### src/rtl/fc_pkg.sv
// Shared definitions for the fully-connected layer blocks: sequencer state
// encoding, default widths and the address-width helper.
package fc_pkg;

    typedef enum logic [3:0] {
        S_IDLE,
        S_FETCH,
        S_ISSUE,
        S_WAIT,
        S_B_FETCH,
        S_B_ISSUE,
        S_B_WAIT,
        S_WRITE,
        S_FIN
    } fc_state_t;

    localparam int SHIFT_DEFAULT        = 8;
    localparam int A_BITWIDTH_DEFAULT   = 8;
    localparam int OUT_BITWIDTH_DEFAULT = 20;

    // A dimension of 1 still needs a 1-bit address bus.
    function automatic int addr_w(input int n);
        return (n > 1) ? $clog2(n) : 1;
    endfunction

endpackage

### src/rtl/fc_requant.sv
// ReLU, arithmetic right shift and clamp to the positive range of a signed
// OUT_W-bit activation. Purely combinational so any layer can reuse it.
module fc_requant
    import fc_pkg::*;
#(
    parameter int IN_W  = OUT_BITWIDTH_DEFAULT,
    parameter int OUT_W = A_BITWIDTH_DEFAULT,
    parameter int SHIFT = SHIFT_DEFAULT
) (
    input  logic signed [IN_W-1:0]  acc,
    output logic        [OUT_W-1:0] y
);

    localparam logic [IN_W-1:0] Y_MAX = IN_W'((64'd1 << (OUT_W - 1)) - 64'd1);

    logic [IN_W-1:0] relu;
    logic [IN_W-1:0] shifted;

    // After ReLU the value is non-negative, so a logical shift is exact.
    always_comb begin
        relu    = acc[IN_W-1] ? '0 : acc;
        shifted = relu >> SHIFT;
        y       = (shifted > Y_MAX) ? Y_MAX[OUT_W-1:0] : shifted[OUT_W-1:0];
    end

endmodule

### src/rtl/fc_layer_sequencer.sv
// Drives one fully-connected layer through an external shared MAC: one MAC op
// per input/weight pair, one bias op per neuron, then ReLU/requant and a write.
module fc_layer_sequencer
    import fc_pkg::*;
#(
    parameter int IN_DIM       = 64,
    parameter int OUT_DIM      = 10,
    parameter int A_BITWIDTH   = A_BITWIDTH_DEFAULT,
    parameter int OUT_BITWIDTH = OUT_BITWIDTH_DEFAULT,
    parameter int C_BITWIDTH   = OUT_BITWIDTH - 1,
    parameter int SHIFT        = SHIFT_DEFAULT
) (
    input  logic                                  clk,
    input  logic                                  rstn,
    input  logic                                  start,
    output logic                                  busy,
    output logic                                  done,
    output logic                                  x_rd,
    output logic [addr_w(IN_DIM)-1:0]             x_addr,
    input  logic [A_BITWIDTH-1:0]                 x_data,
    output logic                                  w_rd,
    output logic [addr_w(IN_DIM*OUT_DIM)-1:0]     w_addr,
    input  logic [A_BITWIDTH-1:0]                 w_data,
    output logic                                  b_rd,
    output logic [addr_w(OUT_DIM)-1:0]            b_addr,
    input  logic [A_BITWIDTH-1:0]                 b_data,
    output logic                                  mac_en,
    output logic                                  mac_add,
    output logic [A_BITWIDTH-1:0]                 mac_a,
    output logic [A_BITWIDTH-1:0]                 mac_b,
    output logic [C_BITWIDTH-1:0]                 mac_c,
    input  logic                                  mac_done,
    input  logic [OUT_BITWIDTH-1:0]               mac_out,
    output logic                                  y_valid,
    output logic [addr_w(OUT_DIM)-1:0]            y_addr,
    output logic [A_BITWIDTH-1:0]                 y_data
);

    localparam int XA_W = addr_w(IN_DIM);
    localparam int WA_W = addr_w(IN_DIM * OUT_DIM);
    localparam int OA_W = addr_w(OUT_DIM);

    localparam logic [XA_W-1:0] I_LAST = XA_W'(IN_DIM - 1);
    localparam logic [OA_W-1:0] O_LAST = OA_W'(OUT_DIM - 1);

    localparam logic signed [OUT_BITWIDTH-1:0] C_MAX =
        OUT_BITWIDTH'((64'd1 << (C_BITWIDTH - 1)) - 64'd1);
    localparam logic signed [OUT_BITWIDTH-1:0] C_MIN = ~C_MAX;

    fc_state_t                       state_reg;
    logic [XA_W-1:0]                 i_reg;
    logic [OA_W-1:0]                 o_reg;
    logic [WA_W-1:0]                 w_idx_reg;
    logic signed [OUT_BITWIDTH-1:0]  acc_reg;
    logic                            busy_reg;
    logic                            done_reg;
    logic                            x_rd_reg;
    logic                            w_rd_reg;
    logic                            b_rd_reg;
    logic                            mac_en_reg;
    logic                            mac_add_reg;
    logic                            y_valid_reg;
    logic [A_BITWIDTH-1:0]           y_data_reg;
    logic [A_BITWIDTH-1:0]           requant_y;
    logic signed [C_BITWIDTH-1:0]    acc_sat;
    logic                            issue_x;
    logic                            issue_b;

    fc_requant #(
        .IN_W  (OUT_BITWIDTH),
        .OUT_W (A_BITWIDTH),
        .SHIFT (SHIFT)
    ) u_requant (
        .acc (mac_out),
        .y   (requant_y)
    );

    always_comb begin
        if (acc_reg > C_MAX) begin
            acc_sat = C_MAX[C_BITWIDTH-1:0];
        end else if (acc_reg < C_MIN) begin
            acc_sat = C_MIN[C_BITWIDTH-1:0];
        end else begin
            acc_sat = acc_reg[C_BITWIDTH-1:0];
        end
    end

    always_ff @(posedge clk or negedge rstn) begin
        if (!rstn) begin
            state_reg   <= S_IDLE;
            i_reg       <= '0;
            o_reg       <= '0;
            w_idx_reg   <= '0;
            acc_reg     <= '0;
            busy_reg    <= 1'b0;
            done_reg    <= 1'b0;
            x_rd_reg    <= 1'b0;
            w_rd_reg    <= 1'b0;
            b_rd_reg    <= 1'b0;
            mac_en_reg  <= 1'b0;
            mac_add_reg <= 1'b0;
            y_valid_reg <= 1'b0;
            y_data_reg  <= '0;
        end else begin
            x_rd_reg    <= 1'b0;
            w_rd_reg    <= 1'b0;
            b_rd_reg    <= 1'b0;
            mac_en_reg  <= 1'b0;
            done_reg    <= 1'b0;
            y_valid_reg <= 1'b0;
            case (state_reg)
                S_IDLE: begin
                    if (start) begin
                        state_reg <= S_FETCH;
                        busy_reg  <= 1'b1;
                        i_reg     <= '0;
                        o_reg     <= '0;
                        w_idx_reg <= '0;
                        acc_reg   <= '0;
                        x_rd_reg  <= 1'b1;
                        w_rd_reg  <= 1'b1;
                    end
                end
                S_FETCH: begin
                    state_reg  <= S_ISSUE;
                    mac_en_reg <= 1'b1;
                end
                S_ISSUE: state_reg <= S_WAIT;
                S_WAIT: begin
                    if (mac_done) begin
                        acc_reg <= mac_out;
                        if (i_reg != I_LAST) begin
                            i_reg     <= i_reg + XA_W'(1);
                            w_idx_reg <= w_idx_reg + WA_W'(1);
                            x_rd_reg  <= 1'b1;
                            w_rd_reg  <= 1'b1;
                            state_reg <= S_FETCH;
                        end else begin
                            b_rd_reg  <= 1'b1;
                            state_reg <= S_B_FETCH;
                        end
                    end
                end
                // mac_add stays high until the bias result returns.
                S_B_FETCH: begin
                    state_reg   <= S_B_ISSUE;
                    mac_en_reg  <= 1'b1;
                    mac_add_reg <= 1'b1;
                end
                S_B_ISSUE: state_reg <= S_B_WAIT;
                S_B_WAIT: begin
                    if (mac_done) begin
                        acc_reg     <= mac_out;
                        mac_add_reg <= 1'b0;
                        y_valid_reg <= 1'b1;
                        y_data_reg  <= requant_y;
                        state_reg   <= S_WRITE;
                    end
                end
                S_WRITE: begin
                    y_data_reg <= '0;
                    if (o_reg != O_LAST) begin
                        o_reg     <= o_reg + OA_W'(1);
                        i_reg     <= '0;
                        w_idx_reg <= w_idx_reg + WA_W'(1);
                        acc_reg   <= '0;
                        x_rd_reg  <= 1'b1;
                        w_rd_reg  <= 1'b1;
                        state_reg <= S_FETCH;
                    end else begin
                        done_reg  <= 1'b1;
                        state_reg <= S_FIN;
                    end
                end
                S_FIN: begin
                    busy_reg  <= 1'b0;
                    state_reg <= S_IDLE;
                end
                default: state_reg <= S_IDLE;
            endcase
        end
    end

    // Buffer data arrives during the issue cycle, so operands are muxed from it.
    assign issue_x = (state_reg == S_ISSUE);
    assign issue_b = (state_reg == S_B_ISSUE);

    assign mac_a   = issue_x ? x_data : (issue_b ? b_data : '0);
    assign mac_b   = issue_x ? w_data : '0;
    assign mac_c   = (issue_x || issue_b) ? acc_sat : '0;
    assign mac_en  = mac_en_reg;
    assign mac_add = mac_add_reg;

    assign busy    = busy_reg;
    assign done    = done_reg;
    assign x_rd    = x_rd_reg;
    assign w_rd    = w_rd_reg;
    assign b_rd    = b_rd_reg;
    assign x_addr  = i_reg;
    assign w_addr  = w_idx_reg;
    assign b_addr  = o_reg;
    assign y_valid = y_valid_reg;
    assign y_addr  = o_reg;
    assign y_data  = y_data_reg;

endmodule
### config.mk
export PLATFORM = ihp-sg13g2
export DESIGN_NAME = fc_layer_sequencer
export DESIGN_NICKNAME = d
export VERILOG_FILES = /design/src/rtl/fc_pkg.sv /design/src/rtl/fc_requant.sv /design/src/rtl/fc_layer_sequencer.sv
export SDC_FILE = /design/constraint.sdc
export NUM_CORES = 1
export LEC_CHECK = 0
export BUFFER_PORTS_ARGS = -buffer_cell sg13g2_buf_2
export CELL_PAD_IN_SITES_DETAIL_PLACEMENT = 1
export CELL_PAD_IN_SITES_GLOBAL_PLACEMENT = 2
export CORE_ASPECT_RATIO = 0.6
export CORE_MARGIN = 25
export CORE_UTILIZATION = 32
export DETAILED_ROUTE_END_ITERATION = 16
export PLACE_DENSITY = 0.87
export SYNTH_ARGS = -nofsm -noshare
export SYNTH_HDL_FRONTEND = slang
export SYNTH_HIERARCHICAL = 1
export SYNTH_SLANG_ARGS = --single-unit
### constraint.sdc
create_clock -name clk -period 1.4 [get_ports clk]
set_clock_uncertainty 0.05 [all_clocks]
set_input_delay 0.07 -clock clk [delete_from_list [all_inputs] [get_ports clk]]
set_output_delay 0.07 -clock clk [all_outputs]
set_load 0.1 [all_outputs]
==> impl_metrics.tcl, run 1 <==
set metrics [dict create \
    status "complete, but fails checks" \
    violations "fanout limit, setup timing" \
    coreArea_um2 18000 \
    arrival_ps 1510 \
    worstHoldEndpoint "acc_reg[12]" \
    synth.avg_cell_area_um2 15.7 \
    clockBufferDepth 2 \
    mostFrequentLayoutCell "buf_2" \
    h-tree-depth 4 \
    synth_nets 431 \
    globalRouteOverflowTotal 0 \
    end_kind "primary output" \
    ant_nets 0 \
    post_synth_instance_area_um2 6010 \
    critPathMaxFanout 8 \
    tightest_slew_ps 355 \
    clock_sinks 59 \
    stdcell_count 629 \
    ys_seq_area_frac 0.481 \
    drv_fanout 1 \
    io_pins 123 \
    cts-root-buf "buf_8" \
    tapCellCount 0 \
    place_inst 537 \
    slew_headroom 0.858 \
    reg2reg_to "x_addr[4]" \
    cts_tree "built" \
    crit_slowest_cell "dfrbpq_2" \
    track_usage 0.0841 \
    drv_cap 0 \
    dieArea_um2 35400 \
    leakage_nw 521 \
    grt_start_max_net_pins 17 \
    drt_wl_total_mm 25.2 \
    drtIter0Drc 422 \
    largest_reg_flops 20 \
    vias 4039 \
    hold_depth 3 \
    nets 664 \
    antenna_found_initial 0 \
    worstHoldStart "mac_out[12]" \
    routabilityCongestion 0.599 \
    powerDensity_nw_per_um2 1110 \
    worstSkewPairLatency_ps 300 \
    rows 27 \
    finalPower_w 0.0116 \
    wire_per_inst_um 40.1 \
    setup_ws_ps -229 \
    via_per_inst 6.42 \
    hold_ws_ps 18.0 \
    clkTransAtPathRegs_ps 30 \
    synthesis.instances 383 \
    r2r-start "state_reg[0]" \
    synth_flop_cell "dfrbpq_1" \
    layout_common_cells "buf_2, buf_1, buf_16" \
    ir_drop_mv 14.5 \
    port_buffers 122 \
    worstPathCellList "nand2b_2, nor3_2, or2_1, o21ai_1, buf_4, buf_8, a21oi_2, buf_16" \
    reg2reg_depth 9 \
    cp.required_ps 1280 \
    grt_pass1_vias 4021 \
    drive_above_1_share 0.386 \
    dpl-instance-area_um2 8600 \
    grt_pass1_wl_mm 32.7 \
    fp.dieW_um 227 \
    netlist-cell-type-count 36 \
    crit_path_max_incr_delay_ps 210 \
    fin_util 0.583 \
    rsz0062_at_grt "yes" \
    r2r_setup_slack_ps -110 \
    cp_num_buf_inv 3 \
    die_h_um 156 \
    start_util 0.334 \
    criticalPathCategory "flip-flop to primary output" \
    synth-seq-cells 59 \
    min_period_over_period 1.16 \
    hold_viol_final 0 \
    worstSetupStartpointType "flip-flop" \
    first_pass_iters 4 \
    period_minus_slack_ps 1630 \
    diodes 0 \
    hp-class "input port to flip-flop" \
    drc 0 \
    clock.fmax_mhz 614 \
    yosys_warnings 4 \
    cp_top_family "simple AND/OR/NAND/NOR gates" \
    maxSlewViolCount 0 \
    fin_area_um2 10500 \
    hpwl_mm 15.2 \
    numCtsBuffers 17 \
    finalSetupViolations 73 \
    syn2layout_area_growth_pct 74.6 \
]
[synthesized netlist by cell type, types with 2 or more instances]
cell type	instances	share of area
a21o_1	3	0.0063
a21oi_1	43	0.065
a22oi_1	11	0.020
and2_1	37	0.056
and3_1	7	0.015
and4_1	2	0.0048
buf_1	14	0.017
buf_2	8	0.012
buf_4	2	0.0048
buf_8	2	0.0079
dfrbpq_1	59	0.48
inv_1	52	0.047
mux2_1	23	0.069
nand2_1	15	0.018
nand2b_1	4	0.0060
nand3_1	13	0.020
nand3b_1	5	0.011
nand4_1	4	0.0073
nor2_1	15	0.018
nor2b_1	2	0.0030
nor3_1	9	0.014
nor3_2	2	0.0054
nor4_1	2	0.0036
nor4_2	2	0.0073
o21ai_1	29	0.044
or2_1	3	0.0045
or3_1	6	0.013
[cell type report]
cell class | count | area [um^2]
clock inverter | 5 | 27.2
fill | 1153 | 7490
inverter | 53 | 308
tie | 1 | 7.26
multi-input combinational | 244 | 2730
timing repair buffer | 240 | 3680
clock buffer | 27 | 822
sequential | 59 | 2920
[power by group]
group,internal (W),switching [W]
Clock,0.00180,0.000732
Sequential,0.00302,0.000298
Combinational,0.00231,0.00348
[through the flow]
stage | worst slack, ps | setup TNS [ps]
final | -229 | -6350
after global routing | -299 | -10000
after CTS | -45.0 | -685
after detailed placement | -74.2 | -902
after global placement | 36.2 | 0
after floorplan | -268 | -4100
[worst min-delay path: stages]
cell and delay, ps:
buf_2 70, and2_1 70, mux2_1 110
[kinds of logic after synthesis]
kind of cell,synth area share
flip-flops,0.481
multiplexers,0.0695
buffers and inverters,0.0906
other,0.00121
XOR/XNOR,0.00242
AO/OA/AOI/OAI,0.140
AND/OR/NAND/NOR,0.215
[worst max-delay path by stage]
| stage | start | slack, ps | depth (start not counted) | end |
|---|---|---|---|---|
| after floorplan | state_reg[1] | -270 | 8 | mac_c[10] |
| after global placement | state_reg[0] | 40 | 7 | w_addr[2] |
| after detailed placement | state_reg[1] | -70 | 8 | mac_a[7] |
| after CTS | state_reg[0] | -50 | 8 | mac_c[16] |
| after global routing | state_reg[0] | -300 | 8 | mac_c[10] |
| final | state_reg[0] | -230 | 8 | mac_c[10] |
[per-layer routing]
| metal | part of all wire | track usage | wire length [um] |
|---|---|---|---|
| Metal3 | 0.41 | 0.127 | 10300 |
| Metal2 | 0.51 | 0.213 | 12900 |
| Metal4 | 0.079 | 0.00681 | 1990 |
| Metal5 | 0.00095 | 0 | 24 |
[what timing repair did]
action	CTS	global route
resized for setup	44	44
hold buffers	18	0
setup endpoints to repair	46	75
setup buffers	15	32
endpoints found under the hold margin	27	0
pin swaps	2	15
No activity file was read; power rests on OpenSTA's default activity.
==> inputs of run 2 (changes only) <==
--- a/config.mk
+++ b/config.mk
@@ -10,9 +10,10 @@
 export CELL_PAD_IN_SITES_GLOBAL_PLACEMENT = 2
 export CORE_ASPECT_RATIO = 0.6
 export CORE_MARGIN = 25
-export CORE_UTILIZATION = 32
+export CORE_UTILIZATION = 35
 export DETAILED_ROUTE_END_ITERATION = 16
-export PLACE_DENSITY = 0.87
+export PLACE_DENSITY = 0.94
+export SKIP_CTS_REPAIR_TIMING = 1
 export SYNTH_ARGS = -nofsm -noshare
 export SYNTH_HDL_FRONTEND = slang
 export SYNTH_HIERARCHICAL = 1
==> constraint.sdc (replaced) <==
create_clock -name clk -period 2 [get_ports clk]
set_clock_uncertainty 0.05 [all_clocks]
set_input_delay 0.1 -clock clk [delete_from_list [all_inputs] [get_ports clk]]
set_output_delay 0.1 -clock clk [all_outputs]
set_load 0.1 [all_outputs]
==> run 2 against run 1 <==
  * The flow finishes with violations (fanout limit)
  * Register-to-register slack improved by 380 ps
  * Critical path depth rose by 1
  * Final area fell by 23%
  * Highest routed layer is now Metal4
  * Cell count fell by 14%
  * Largest cell class is now sequential cells
  * First-iteration DRC count fell by 63%
  * Via count fell by 22%
==> impl_metrics.tcl, run 2 (synthesis gave the netlist of run 1 again) <==
set metrics [dict create \
    rows 26 \
    clockBufferDepth 2 \
    worstSkewPairLatency_ps 290 \
    wl_metal2_mm 8.62 \
    die_h_um 151 \
    track_usage 0.0674 \
    ir_drop_mv 9.38 \
    syn2layout_area_growth_pct 35.0 \
    routed.top_layer "Metal4" \
    crit_path_frequent_cell "buf_2" \
    cp.required_ps 1850 \
    h-tree-depth 4 \
    worstSetupStartpointType "flip-flop" \
    first_pass_iters 4 \
    end_kind "primary output" \
    drv_cap 0 \
    wire_per_inst_um 31.3 \
    hold_viol_final 0 \
    fin_util 0.490 \
    clock_sinks 59 \
    diodes 0 \
    critPathMaxFanout 8 \
    grt_pass1_wl_mm 25.6 \
    tapCellCount 0 \
    drtIter0Drc 158 \
    drive_above_1_share 0.291 \
    crit_path_max_incr_delay_ps 220 \
    via_per_inst 5.86 \
    wl_metal3_mm 8.07 \
    min_period_over_period 0.912 \
    numCtsBuffers 17 \
    setup_ws_ps 176 \
    coreArea_um2 16600 \
    powerDensity_nw_per_um2 832 \
    start_util 0.363 \
    port_buffers 122 \
    drv_fanout 1 \
    rsz0062_at_grt "no" \
    io_pins 123 \
    layout_common_cells "buf_2, dfrbpq_1, inv_1" \
    dieArea_um2 33200 \
    nets 585 \
    cts_tree "built" \
    tightest_slew_ps 447 \
    hp-class "input port to flip-flop" \
    grt_pass1_vias 3554 \
    maxSlewViolCount 0 \
    ant_nets 0 \
    fp.dieW_um 219 \
    period_minus_slack_ps 1820 \
    wl_metal4_um 226 \
    vias 3163 \
    worstPathCellList "buf_2, nand2b_1, nor3_2, buf_2, buf_1, buf_4, a22oi_1, inv_1, buf_2" \
    globalRouteOverflowTotal 0 \
    finalSetupViolations 0 \
    drc 0 \
    crit_slowest_cell "dfrbpq_2" \
    cts-root-buf "buf_8" \
    arrival_ps 1670 \
    hpwl_mm 13.7 \
    grt_start_max_net_pins 17 \
    largest_reg_flops 20 \
    drt_wl_total_mm 16.9 \
    antenna_found_initial 0 \
    clkTransAtPathRegs_ps 30 \
    cp_top_family "buffers and inverters" \
    dpl-instance-area_um2 7100 \
    clock.fmax_mhz 548 \
    leakage_nw 535 \
    fin_area_um2 8110 \
    dpl_worst_slack_ps 212 \
    cp_num_buf_inv 6 \
    routabilityCongestion 0.603 \
    mostFrequentLayoutCell "buf_2" \
    criticalPathCategory "flip-flop to primary output" \
    violations "fanout limit" \
    status "complete, but fails checks" \
    slew_headroom 0.822 \
]
## run 2: changes by cell type in the layout (fill, tap and decap cells not counted), moves of 11 or more
| cell | change |
|---|---|
| a21oi_1 | +18 |
| a21oi_2 | -18 |
| buf_1 | -44 |
| buf_16 | -34 |
| buf_4 | +12 |
| buf_8 | -11 |
| dfrbpq_1 | +14 |
| dfrbpq_2 | -14 |
| dlygate4sd3_1 | -16 |
## run 2: final timing paths
check                              from  slack, ps            to  depth (start not counted)
setup / recovery           state_reg[1]        180      mac_a[4]                          9
hold / removal               mac_out[5]         20    acc_reg[5]                          3
setup reg to reg           state_reg[0]        270     w_addr[7]                          7
hold reg to reg                    busy        240          busy                          2
max in group asynchronous          rstn        980    acc_reg[5]                          4
min in group asynchronous          rstn        350  state_reg[3]                          2
## run 2: power breakdown
| group | switching (W) | internal [W] |
|---|---|---|
| logic | 0.00200 | 0.000817 |
| registers | 0.000183 | 0.00210 |
| clock network | 0.000449 | 0.00120 |
| total | 0.00263 | 0.00412 |
## run 2: final cells by class
class,instances,area [um^2]
Clock buffer,17,749
Clock inverter,5,27.2
Fill cell,1140,8450
Inverter,53,294
Multi-Input combinational cell,244,2560
Sequential cell,59,2890
Tie cell,1,7.26
Timing Repair Buffer,161,1580
## run 2: metrics by stage
step                power (W)  TNS, ps  hold WS (ps)  instances
floorplan             0.00442        0           147        383
global placement      0.00494        0           232        511
finish                0.00675        0          20.1        540
global route          0.00702        0          2.62        540
detailed placement    0.00500        0           232        511
CTS                   0.00667     -613         -78.0        533
## run 2: worst reg2reg max path, delay by kind of cell (launching register included)
kind / cells / stage delay (ps)
AND/OR/NAND/NOR: 3 / 700
AO/OA/AOI/OAI: 2 / 190
buffers and inverters: 2 / 390
flip-flops: 1 / 270
## run 2: metal layers
metal,vias up,track usage
Metal5,-,0
Metal4,0,0
Metal3,38,0.116
Metal2,1488,0.157
Metal1,1637,-
==> inputs of run 3 (changes only) <==
--- a/config.mk
+++ b/config.mk
@@ -5,16 +5,15 @@
 export SDC_FILE = /design/constraint.sdc
 export NUM_CORES = 1
 export LEC_CHECK = 0
-export BUFFER_PORTS_ARGS = -buffer_cell sg13g2_buf_2
 export CELL_PAD_IN_SITES_DETAIL_PLACEMENT = 1
 export CELL_PAD_IN_SITES_GLOBAL_PLACEMENT = 2
 export CORE_ASPECT_RATIO = 0.6
 export CORE_MARGIN = 25
-export CORE_UTILIZATION = 35
+export CORE_UTILIZATION = 41
 export DETAILED_ROUTE_END_ITERATION = 16
-export PLACE_DENSITY = 0.94
+export DONT_BUFFER_PORTS = 1
+export PLACE_DENSITY = 0.92
 export SKIP_CTS_REPAIR_TIMING = 1
 export SYNTH_ARGS = -nofsm -noshare
 export SYNTH_HDL_FRONTEND = slang
-export SYNTH_HIERARCHICAL = 1
 export SYNTH_SLANG_ARGS = --single-unit
==> run 3 against run 2 <==
  * The flow still finishes with violations (fanout limit)
  * Global-route usage grew 0.24 points
  * Register-to-register slack gained 100 ps
  * Clock power is essentially flat
  * Largest power group unchanged
  * Highest routed layer unchanged
==> impl_metrics.tcl, run 3 <==
set metrics [dict create \
    worstSetupStartpointType "flip-flop" \
    criticalPathCategory "flip-flop to primary output" \
    place_inst 421 \
    numCtsBuffers 17 \
    synth_comb_area_leader "simple AND/OR/NAND/NOR gates" \
    crit_path_max_incr_delay_ps 200 \
    hp-class "input port to flip-flop" \
    rsz0062_at_grt "no" \
    min_period_over_period 0.917 \
    drive_above_1_share 0.147 \
    grt_pass1_wl_mm 22.6 \
    synth-seq-cells 58 \
    clockBufferDepth 2 \
    first_pass_iters 4 \
    port_buffers 0 \
    stdcell_count 468 \
    ir_drop_mv 6.55 \
    grt_pass1_vias 3027 \
    tapCellCount 0 \
    syn2layout_area_growth_pct 29.2 \
    ant_nets 0 \
    clock.fmax_mhz 545 \
    yosysTopAreaCell "dfrbpq_1" \
    synth_common_cells "dfrbpq_1, inv_1, a21oi_1, and2_1, o21ai_1" \
    rows 23 \
    synth-simple-area-share 0.224 \
    violations "fanout limit" \
    slew_headroom 0.646 \
    critPathMaxFanout 8 \
    drv_fanout 2 \
    drc 0 \
    antenna_found_initial 0 \
    clock_sinks 58 \
    h-tree-depth 4 \
    muxShareOfSynthArea 0 \
    vias 2924 \
    worstPathCellList "buf_1, nand2b_2, nor3_2, or2_1, o21ai_1, buf_2, a21oi_1, buf_4" \
    arrival_ps 1680 \
    clkTransAtPathRegs_ps 30 \
    setup_ws_ps 165 \
    end_kind "primary output" \
    hpwl_mm 11.8 \
    post_synth_instance_area_um2 5740 \
    wire_per_inst_um 33.6 \
    synth_compound_area_frac 0.182 \
    cts_tree "built" \
    cts-root-buf "buf_8" \
    synthesis.instances 372 \
    synth_nets 420 \
    drv_cap 0 \
    track_usage 0.0698 \
    hold_ws_ps 4.56 \
    globalRouteOverflowTotal 0 \
    hold_viol_final 0 \
    dieArea_um2 28700 \
    diodes 0 \
    cp.required_ps 1850 \
    layout_common_cells "dfrbpq_1, inv_1, o21ai_1, a21oi_1, and2_1" \
    drt_wl_total_mm 15.7 \
    nets 512 \
    synth_top_area_share 0.495 \
    coreArea_um2 13200 \
    grt_start_max_net_pins 59 \
    yosys.cell_count.top_type "dfrbpq_1" \
    yosys_warnings 1 \
    drtIter0Drc 156 \
    largest_reg_flops 20 \
    wl_metal2_mm 8.20 \
    routabilityCongestion 0.636 \
    cp_num_buf_inv 3 \
    synth_flop_cell "dfrbpq_1" \
    netlist-cell-type-count 36 \
    maxSlewViolCount 0 \
    ys_seq_area_frac 0.495 \
    cp_top_family "buffers and inverters" \
    ys_top_cells_by_area "dfrbpq_1, a21oi_1, and2_1" \
    tightest_slew_ps 887 \
    dpl_worst_slack_ps 384 \
    period_minus_slack_ps 1830 \
    status "complete, but fails checks" \
    via_per_inst 6.25 \
    start_util 0.434 \
    synth-xor-area-share 0.00758 \
    wl_metal3_mm 7.34 \
    crit_slowest_cell "dfrbpq_1" \
    leakage_nw 375 \
    powerDensity_nw_per_um2 931 \
    worstSkewPairLatency_ps 290 \
    io_pins 123 \
    wl_metal4_um 165 \
    finalSetupViolations 0 \
    fp.dieW_um 203 \
    finalSetupTns_ps 0 \
    synth.avg_cell_area_um2 15.4 \
    die_h_um 142 \
    mostFrequentLayoutCell "dfrbpq_1" \
]
==> run 3: kinds of logic after synthesis <==
kind of cell	Yosys count
AO/OA/AOI/OAI	104
buffers and inverters	71
AND/OR/NAND/NOR	135
XOR/XNOR	3
other	1
flip-flops	58
==> run 3: power by group <==
| part | switching [W] | internal (W) |
|---|---|---|
| clock | 0.000454 | 0.00120 |
| sequential | 0.000442 | 0.00216 |
| combinational | 0.00203 | 0.000623 |
| total | 0.00293 | 0.00398 |
==> run 3: layer usage <==
metal   track usage  up-vias  part of all wire
Metal1            -     1488                 -
Metal2        0.164     1404              0.52
Metal3        0.121       32              0.47
Metal4     0.000156        0             0.011
Metal5            0        -                 0
==> run 3: per-stage QoR <==
step,instance area (um^2),total power (W),util
after global routing,7420,0.00721,0.561
after CTS,6990,0.00688,0.528
after global placement,6210,0.00513,0.469
after floorplan,5740,0.00470,-
after detailed placement,6210,0.00521,0.469
final,7420,0.00691,0.561
==> run 3: worst reg2reg max path: stages (launching register included) <==
cell      delay, ps
dfrbpq_1        290
buf_1           210
or2_1           140
a22oi_1         150
nor4_2          410
nand4_1         190
o21ai_1          60
==> run 3: worst paths after layout <==
| check | from | endpoint | slack [ps] | cells past startpoint |
|---|---|---|---|---|
| setup / recovery | state_reg[3] | mac_c[10] | 170 | 8 |
| hold / removal | start | b_addr[0] | 5 | 2 |
| setup reg to reg | state_reg[2] | w_addr[9] | 370 | 6 |
| hold reg to reg | acc_reg[5] | acc_reg[5] | 260 | 1 |
| max in group asynchronous | rstn | w_addr[9] | 1390 | 2 |
| min in group asynchronous | rstn | acc_reg[12] | 450 | 2 |
==> run 3: cell type report <==
class	instances	area [um^2]
fillers	865	5810
clock inverters	6	32.7
repair buffers	96	1150
multi-input cells	242	2380
tie cells	1	7.26
clock buffers	17	749
flip-flops and latches	58	2840
inverters	48	261
